**src/rtl/cpu_pkg.sv**
```systemverilog
// Shared CPU definitions: fetch widths, reset PC and instruction field slices.
// Latency: none (types, constants and pure functions only).
// Backpressure: not applicable.
package cpu_pkg;

   // Instruction-memory address width and instruction word width.
   localparam int PC_W     = 4;
   localparam int INST_W   = 16;
   localparam int RESET_PC = 0;

   // Instruction field positions: [15:12] opcode, then three 4-bit register fields.
   localparam int OPC_HI = 15;
   localparam int OPC_LO = 12;
   localparam int RA_HI  = 11;
   localparam int RA_LO  = 8;
   localparam int RB_HI  = 7;
   localparam int RB_LO  = 4;
   localparam int RC_HI  = 3;
   localparam int RC_LO  = 0;

   typedef logic [PC_W-1:0]   pc_t;
   typedef logic [INST_W-1:0] inst_t;

   // Fetched word as presented to the decoder.
   typedef struct packed {
      inst_t inst;
      pc_t   pc;
   } fetch_word_t;

   function automatic logic [3:0] inst_opcode(input inst_t inst);
      return inst[OPC_HI:OPC_LO];
   endfunction

   function automatic logic [3:0] inst_ra(input inst_t inst);
      return inst[RA_HI:RA_LO];
   endfunction

   function automatic logic [3:0] inst_rb(input inst_t inst);
      return inst[RB_HI:RB_LO];
   endfunction

   function automatic logic [3:0] inst_rc(input inst_t inst);
      return inst[RC_HI:RC_LO];
   endfunction

endpackage

```
**src/rtl/inst_fetch.sv**
```systemverilog
// Fetch initiator for the instruction memory: drives pc/mem_stop, tags returned words, presents {inst,pc}.
// Latency: first word 2 advancing edges after reset; branch at edge E gives target word from E+2; 1 word/cycle.
// Backpressure: out_ready=0 or stop=1 freezes all state and holds the memory output via mem_stop; no skid buffer.
//
// Ports:
//   clk, reset          rising-edge clock, synchronous active-high reset
//   stop                global halt, freezes fetch state (branch and reset still act)
//   pc, mem_stop        instruction-memory address and output-hold control
//   instruction         registered memory output, mem[pc] from the previous non-stopped edge
//   branch_valid/target single-cycle redirect from execute
//   out_valid/ready     decoder handshake; out_inst/out_pc carry the fetched word
module inst_fetch
   import cpu_pkg::*;
#(
   parameter int PC_W_P     = PC_W,
   parameter int INST_W_P   = INST_W,
   parameter int RESET_PC_P = RESET_PC
) (
   input  logic                clk,
   input  logic                reset,
   input  logic                stop,
   output logic [PC_W_P-1:0]   pc,
   output logic                mem_stop,
   input  logic [INST_W_P-1:0] instruction,
   input  logic                branch_valid,
   input  logic [PC_W_P-1:0]   branch_target,
   output logic                out_valid,
   input  logic                out_ready,
   output logic [INST_W_P-1:0] out_inst,
   output logic [PC_W_P-1:0]   out_pc
);

   localparam logic [PC_W_P-1:0] RST_PC = PC_W_P'(RESET_PC_P);

   logic [PC_W_P-1:0]   pc_q,        pc_d;
   logic                req_valid_q, req_valid_d;
   logic [PC_W_P-1:0]   req_pc_q,    req_pc_d;
   logic                out_valid_q, out_valid_d;
   logic [INST_W_P-1:0] out_inst_q,  out_inst_d;
   logic [PC_W_P-1:0]   out_pc_q,    out_pc_d;
   logic                adv;

   // The whole pipeline moves as one: the output slot is free or being drained, and no halt.
   assign adv      = ~stop & (~out_valid_q | out_ready);
   // When the pipeline cannot move, the memory must keep the word it already fetched,
   // so the tag in req_pc_q stays paired with the word on instruction.
   assign mem_stop = ~adv;

   always_comb begin
      pc_d        = pc_q;
      req_valid_d = req_valid_q;
      req_pc_d    = req_pc_q;
      out_valid_d = out_valid_q;
      out_inst_d  = out_inst_q;
      out_pc_d    = out_pc_q;
      if (branch_valid) begin
         // Redirect wins over stall and handshake: drop the word in the memory and the
         // word in the output slot, even if the decoder is taking it this cycle.
         pc_d        = branch_target;
         req_valid_d = 1'b0;
         out_valid_d = 1'b0;
      end else if (adv) begin
         pc_d        = pc_q + 1'b1;     // wraps modulo 2^PC_W
         req_valid_d = 1'b1;
         req_pc_d    = pc_q;
         out_valid_d = req_valid_q;
         out_inst_d  = instruction;
         out_pc_d    = req_pc_q;
      end
   end

   always_ff @(posedge clk) begin
      if (reset) begin
         pc_q        <= RST_PC;
         req_valid_q <= 1'b0;
         req_pc_q    <= '0;
         out_valid_q <= 1'b0;
         out_inst_q  <= '0;
         out_pc_q    <= '0;
      end else begin
         pc_q        <= pc_d;
         req_valid_q <= req_valid_d;
         req_pc_q    <= req_pc_d;
         out_valid_q <= out_valid_d;
         out_inst_q  <= out_inst_d;
         out_pc_q    <= out_pc_d;
      end
   end

   assign pc        = pc_q;
   assign out_valid = out_valid_q;
   assign out_inst  = out_inst_q;
   assign out_pc    = out_pc_q;

endmodule

```
**config.mk**
```make
export PLATFORM = ihp-sg13g2
export DESIGN_NAME = inst_fetch
export DESIGN_NICKNAME = d
export VERILOG_FILES = /design/src/rtl/cpu_pkg.sv /design/src/rtl/inst_fetch.sv
export SDC_FILE = /design/constraint.sdc
export NUM_CORES = 1
export LEC_CHECK = 0
export BUFFER_PORTS_ARGS = -buffer_cell sg13g2_buf_2
export CAP_MARGIN = 10
export CORE_MARGIN = 30
export CORE_UTILIZATION = 50
export CTS_CLUSTER_DIAMETER = 60
export DETAILED_ROUTE_END_ITERATION = 16
export PLACE_DENSITY = 0.77
export SLEW_MARGIN = 15
export SYNTH_ARGS = -nofsm -noshare
export SYNTH_HDL_FRONTEND = slang
export SYNTH_SLANG_ARGS = --single-unit
```
**constraint.sdc**
```tcl
create_clock -name clk -period 1.35 [get_ports clk]
set_clock_uncertainty 0.15 [all_clocks]
set_input_delay 0.2025 -clock clk [delete_from_list [all_inputs] [get_ports clk]]
set_output_delay 0.2025 -clock clk [all_outputs]
set_load 0.05 [all_outputs]
```
# Word-level counts from Yosys, hierarchy flattened
# Cells that the tools add are included.
# totals
ff_bits,30
in_bits,25
# op_classes
n_addsub,1
mux,2
bitwise_logic,6
n_reduce_logical,3
# ops
cell,n
two-way mux 4 bit,2
adder 4 x 1 -> 4 bit (second input constant),1
NOT 1 bit,4
AND reduction 2 bit,1
nonzero test 2 bit,1
OR reduction 2 bit,1
bitwise AND 1 bit,1
OR 1 bit,1

# Depth between registers and ports, before layout
# Gate-level depths: netlist of run 1.
# depth
depth_word,5
ltp_mapped,6

# Worst setup path before layout of run 1
# No wires, ideal clock.
# synth_path
path_kind,reg2out
from,"register out_valid_q, in the netlist out_valid"
to,output mem_stop
arrival_ns,0.786
required_ns,0.998
slack_ns,0.212
stages_incl_launch_ff,4
cell_sequence,dfrbpq_1 > nor2b_2 > nor2_1 > inv_1
# synth_via
elab_chain_len,4
# synth_rtl
item,line,text
from (decl),inst_fetch.sv:38,"logic out_valid_q, out_valid_d;"
from (signal assigned),inst_fetch.sv:84,out_valid_q <= out_valid_d;
NOT 1 bit,inst_fetch.sv:44,assign adv = ~stop & (~out_valid_q | out_ready);
OR 1 bit,inst_fetch.sv:44,
bitwise AND 1 bit,inst_fetch.sv:44,
NOT 1 bit,inst_fetch.sv:47,assign mem_stop = ~adv;
to (decl),inst_fetch.sv:23,"output logic mem_stop,"
# No other way between the ends.

# Final worst setup path of run 1
# Same ends and word-level chain as after synthesis.

==> flow_summary.toml, run 1 <==
[drt]
via_count = 1106
wirelength_microns = 5200
antenna_left = 0
avgViaCountPerCell = 4.73
post_drt_wl_per_cell_microns = 22.2
drc_errors = 0
first_pass_iters = 4
drt-initial-drc-count = 30

[power_and_ir_drop]
vdd_drop_max_v = 0.00319
p_total_w = 0.00190
static-leakage-power_nw = 107
p_per_area_nw_per_um2 = 579

[timing]
rsz0062_at_grt = "no"
period_share_pct = 90.7
fin_crit_ps = 1220
slew_headroom_pct = 93.1
setup_violations = 0
hold_viol = 0
final_max_slew_viol_count = 0
worst_pin_slew_ps = 172
max_clock_freq_mhz = 817
drv_fanout = 0
layout_setup_ws_ps = 126
timing.setup.tns_ps = 0

[place]
placed_cell_area_sq_um = 3110
port_buffers = 50
place_hpwl_microns = 4390
place.gp.congestion = 0.537
dp_slack_ps = 199

[grt]
grt.total_usage_pct = 4.23
grt-ovfl-total = 0
grt_pass1_vias = 1122
grt_start_max_net_pins = 9
antenna_found_initial = 0
grt_pass1_wl_microns = 7630

[min_path]
min_to = "out_inst[9]"
worstHoldStart = "instruction[9]"
holdPathStages = 3
min_path_type = "primary input to register"

[worst_setup_path]
r2r_slack_ps = 200
end_kind = "output pin"
cp-start-kind = "register"
critPathMaxStageDelay_ps = 190
arrival_ps = 870
crit_required_ps = 1000
reg2reg_depth = 6
timing.rr.start = "out_valid"
worstSetupPathType = "register to output pin"
slowest_stage = "dfrbpq_1"
path_max_fanout = 5
path_cells = "nor2b_2, nor2_1, inv_1, buf_2"
reg2reg_to = "out_inst[11]"

[layout]
postLayoutCoreUtil_pct = 68.6
diodes = 0
drive_gt1_share_pct = 26.5
nets = 259
stdcell_area_sq_um = 3270
syn2layout_area_growth_pct = 32.0

[outcome]
status = "complete, no violations"

[cts]
htreeDepth = 3
clkSinkCount = 30
cts_root_buffer = "buf_4"
cts_tree = "done"
cts_buffers = 9
clock_latency_ps = 210
cts_setup_buffers = 0
clk_path_buf_depth = 2
clk_pin_slew_ps = 40

[synth]
syn_inst = 140
syn_area_sq_um = 2480
ys_top_cells_by_count = "dfrbpq_1 (30), a21oi_1 (28), nand2_1 (25)"
synth_seq_cells = 30
ys_types = 19
syn_avg_cell_area_sq_um = 17.7
yosysWarnings = 1
synth_ff_type = "dfrbpq_1"
synth_area_leaders = "dfrbpq_1 (59%), a21oi_1 (10%), nand2b_1 (8.8%), nand2_1 (7.3%), buf_8 (2.9%)"
synth.most_common_cell = "dfrbpq_1"
synth_top_cell_area_share_pct = 59.3
seq_area_frac_synth_pct = 59.3
synth_area_leader_cell = "dfrbpq_1"

[die]
start_util_pct = 52.0
num_rows = 18
core_sq_um = 4770
dieWidth_microns = 130
die_height_microns = 130
die-area_sq_um = 17000
nWellTaps = 0
pin_count = 51

[run]
drv_cap = 0
==> layer usage <==
metal / wire length, microns / part of all wire (%) / global-route usage, %
Metal2: 2900 / 56 / 10.3
Metal3: 2240 / 43 / 6.97
Metal4: 57 / 1.1 / 0
Metal5: 0 / 0 / 0
==> critical path: cells and delay by family, from the launching register on <==
kind,cells,cell delay (ps)
AND/OR/NAND/NOR,2,260
flip-flops,1,190
buffers and inverters,2,200
==> cells by family (layout without fill, tap and decap cells) <==
family / count (synthesis) / after routing / synth area share (%)
AND/OR/NAND/NOR: 59 / 59 / 20.1
AO/OA/AOI/OAI: 32 / 32 / 11.7
flip-flops: 30 / 30 / 59.3
buffers and inverters: 13 / 78 / 5.56
XOR/XNOR: 4 / 4 / 2.34
other: 1 / 30 / 0.293
multiplexers: 1 / 1 / 0.732
==> power by group <==
group | switching, W | internal, W
combinational | 0.000120 | 0.0000727
clock | 0.000195 | 0.000247
sequential | 0.0000153 | 0.00125
total | 0.000330 | 0.00157
==> through the flow <==
step | std cells | hold slack [ps]
2_1_floorplan | 169 | 123
3_3_place_gp | 222 | 128
3_5_place_dp | 222 | 139
4_1_cts | 233 | 0.373
5_1_grt | 234 | 1.75
6_report | 234 | 9.98
==> final cells by class <==
class,count,area (sq um)
multi-input cells,96,864
inverters,5,27.2
tie cells,30,218
fillers,254,1500
clock buffers,9,131
flip-flops and latches,30,1470
clock inverters,2,10.9
repair buffers,62,552
==> repair_timing <==
item | CTS | global route
endpoints found under the hold margin | 0 | 1
hold buffers | 0 | 1
resized for setup | 0 | 0
==> flip-flops by register name (all words and copies together) (netlist names) <==
signal,cells
req_valid_q,1
out_valid,1
out_pc,4
req_pc_q,4
pc,4
out_inst,16
==> how the worst max path moves through the flow <==
stage	startpoint	endpoint	slack, ps	depth (start not counted)
after global routing	out_valid	mem_stop	50	4
after floorplan	out_valid	mem_stop	210	3
after global placement	out_ready	out_inst[13]	240	7
after CTS	out_valid	mem_stop	100	4
after detailed placement	out_ready	out_inst[11]	200	7
final	out_valid	mem_stop	130	4
==> cell usage in the layout, fill, tap and decap left out, types with 2 or more instances in the layout <==
cell type,netlist,routed
nor3_1,2,2
dfrbpq_1,30,30
buf_1,3,10
buf_4,0,9
o21ai_1,4,4
tiehi,1,30
nand2b_1,24,24
buf_2,2,51
a21oi_1,28,28
nor2_1,3,3
nand2_1,25,25
inv_1,5,7
xnor2_1,4,4
Power figures use the tool's default switching activity.
==> run 2, diff against run 1 <==
Settings changed: CORE_ASPECT_RATIO set to 1.2, HOLD_SLACK_MARGIN set to 0.08.
==> run 2 against run 1 <==
Effect of this change: clock power up 2%; hold slack better by 130 ps; design area is 11% higher; via count is 13% higher; fmax shrank 5.1%.
==> flow_summary.toml, run 2 (synthesized netlist as in run 1, its figures left out) <==
[outcome]
status = "complete, no violations"

[drt]
drc_errors = 0
avgViaCountPerCell = 4.87
antenna_left = 0
drt-initial-drc-count = 61
via_count = 1246
wirelength_microns = 5740
post_drt_wl_per_cell_microns = 22.4
first_pass_iters = 4

[grt]
grt_pass1_wl_microns = 8740
grt.total_usage_pct = 4.71
grt.busiest_layer = "Metal2"
metal3_usage_pct = 6.89
grt_pass1_vias = 1277
use_metal2_pct = 12.6
grt_start_max_net_pins = 9
grt-ovfl-total = 0
antenna_found_initial = 0
metal4_usage_pct = 0

[place]
place_hpwl_microns = 4390
dp.cells = 223
place.gp.congestion = 0.537
port_buffers = 50

[worst_setup_path]
path_max_fanout = 8
reg2reg_to = "out_inst[15]"
timing.rr.start = "out_valid"
crit_required_ps = 1290
worstSetupPathType = "primary input to register"
r2r_slack_ps = 200
arrival_ps = 1230
cp-start-kind = "primary input"
end_kind = "register"
reg2reg_depth = 6

[timing]
worst_pin_slew_ps = 210
timing.setup.tns_ps = 0
period_share_pct = 95.5
final_max_slew_viol_count = 0
fin_crit_ps = 1290
hold_viol = 0
hold_slack_ps = 140
slew_headroom_pct = 91.6
rsz0062_at_grt = "no"
max_clock_freq_mhz = 775
setup_violations = 0
drv_fanout = 0

[layout]
diodes = 0
final_cell_mix = "buf_2 (51), dfrbpq_1 (30), tiehi (30), a21oi_1 (28), nand2_1 (25)"
final_cells = 256
nets = 281
syn2layout_area_growth_pct = 46.1
final_common_cell = "buf_2"
register_area_sq_um = 1470
multi_input_area_sq_um = 864
fill_cells = 218
largest_register_ff_count = 16
drive_gt1_share_pct = 24.2

[die]
pin_count = 51
dieWidth_microns = 124
die-area_sq_um = 17000
die_height_microns = 137
nWellTaps = 0
core_sq_um = 4830
num_rows = 20
start_util_pct = 51.4

[power_and_ir_drop]
p_per_area_nw_per_um2 = 538
vdd_drop_max_v = 0.00395
p_total_w = 0.00195
static-leakage-power_nw = 98.5

[cts]
clk_path_buf_depth = 2
clk_pin_slew_ps = 40
htreeDepth = 3
cts_setup_buffers = 0
clock_latency_ps = 220
cts_root_buffer = "buf_4"
cts_tree = "done"
clkSinkCount = 30
cts_buffers = 9

[min_path]
holdPathStages = 4
min_to = "pc[3]"
min_path_type = "primary input to register"
worstHoldStart = "stop"

[run]
drv_cap = 0
## run 2: worst max-delay path by stage
stage                        end          from  slack (ps)  cells past startpoint
detailed placement  out_inst[15]     out_ready         210                      7
global route         out_inst[1]  branch_valid           8                      7
floorplan               mem_stop     out_valid         210                      3
global placement     out_inst[8]     out_ready         250                      7
CTS                     mem_stop     out_valid          80                      4
finish              out_inst[15]  branch_valid          60                      7
## run 2: worst max-delay path, stage by stage
cell and delay [ps]:
dlygate4sd3_1 360, buf_2 90, nor3_2 110, buf_2 140, buf_1 160, nand2b_1 100, a21oi_1 70
## run 2: cell type report
cell class | instances | share of cell area, %
inverter | 5 | 0.752
multi-input combinational | 96 | 23.8
clock buffer | 9 | 3.61
tie | 30 | 6.01
timing repair buffer | 84 | 24.9
clock inverter | 2 | 0.301
sequential | 30 | 40.6
## run 2: routing by layer
metal,wire length (microns),up-vias
Metal3,2350,16
Metal1,-,683
Metal5,0,-
Metal2,3320,547
Metal4,61,0
## run 2: power breakdown
part | switching [W] | internal (W)
combinational | 0.000127 | 0.000106
clock | 0.000205 | 0.000247
sequential | 0.0000156 | 0.00125
## run 2: what timing repair did
| action | 4_1_cts | 5_1_grt |
|---|---|---|
| hold buffers | 22 | 0 |
| setup endpoints to repair | 0 | 0 |
| gates resized for setup | 0 | 0 |
| hold endpoints to repair | 23 | 0 |
## run 2: through the flow
| stage | area (sq um) | util (%) | setup slack [ps] |
|---|---|---|---|
| final | 3620 | 75.0 | 60.3 |
| after global placement | 3120 | 64.7 | 246 |
| after global routing | 3620 | 75.0 | 8.28 |
| after floorplan | 2690 | - | 212 |
| after detailed placement | 3120 | 64.7 | 209 |
| after CTS | 3620 | 75.0 | 81.9 |
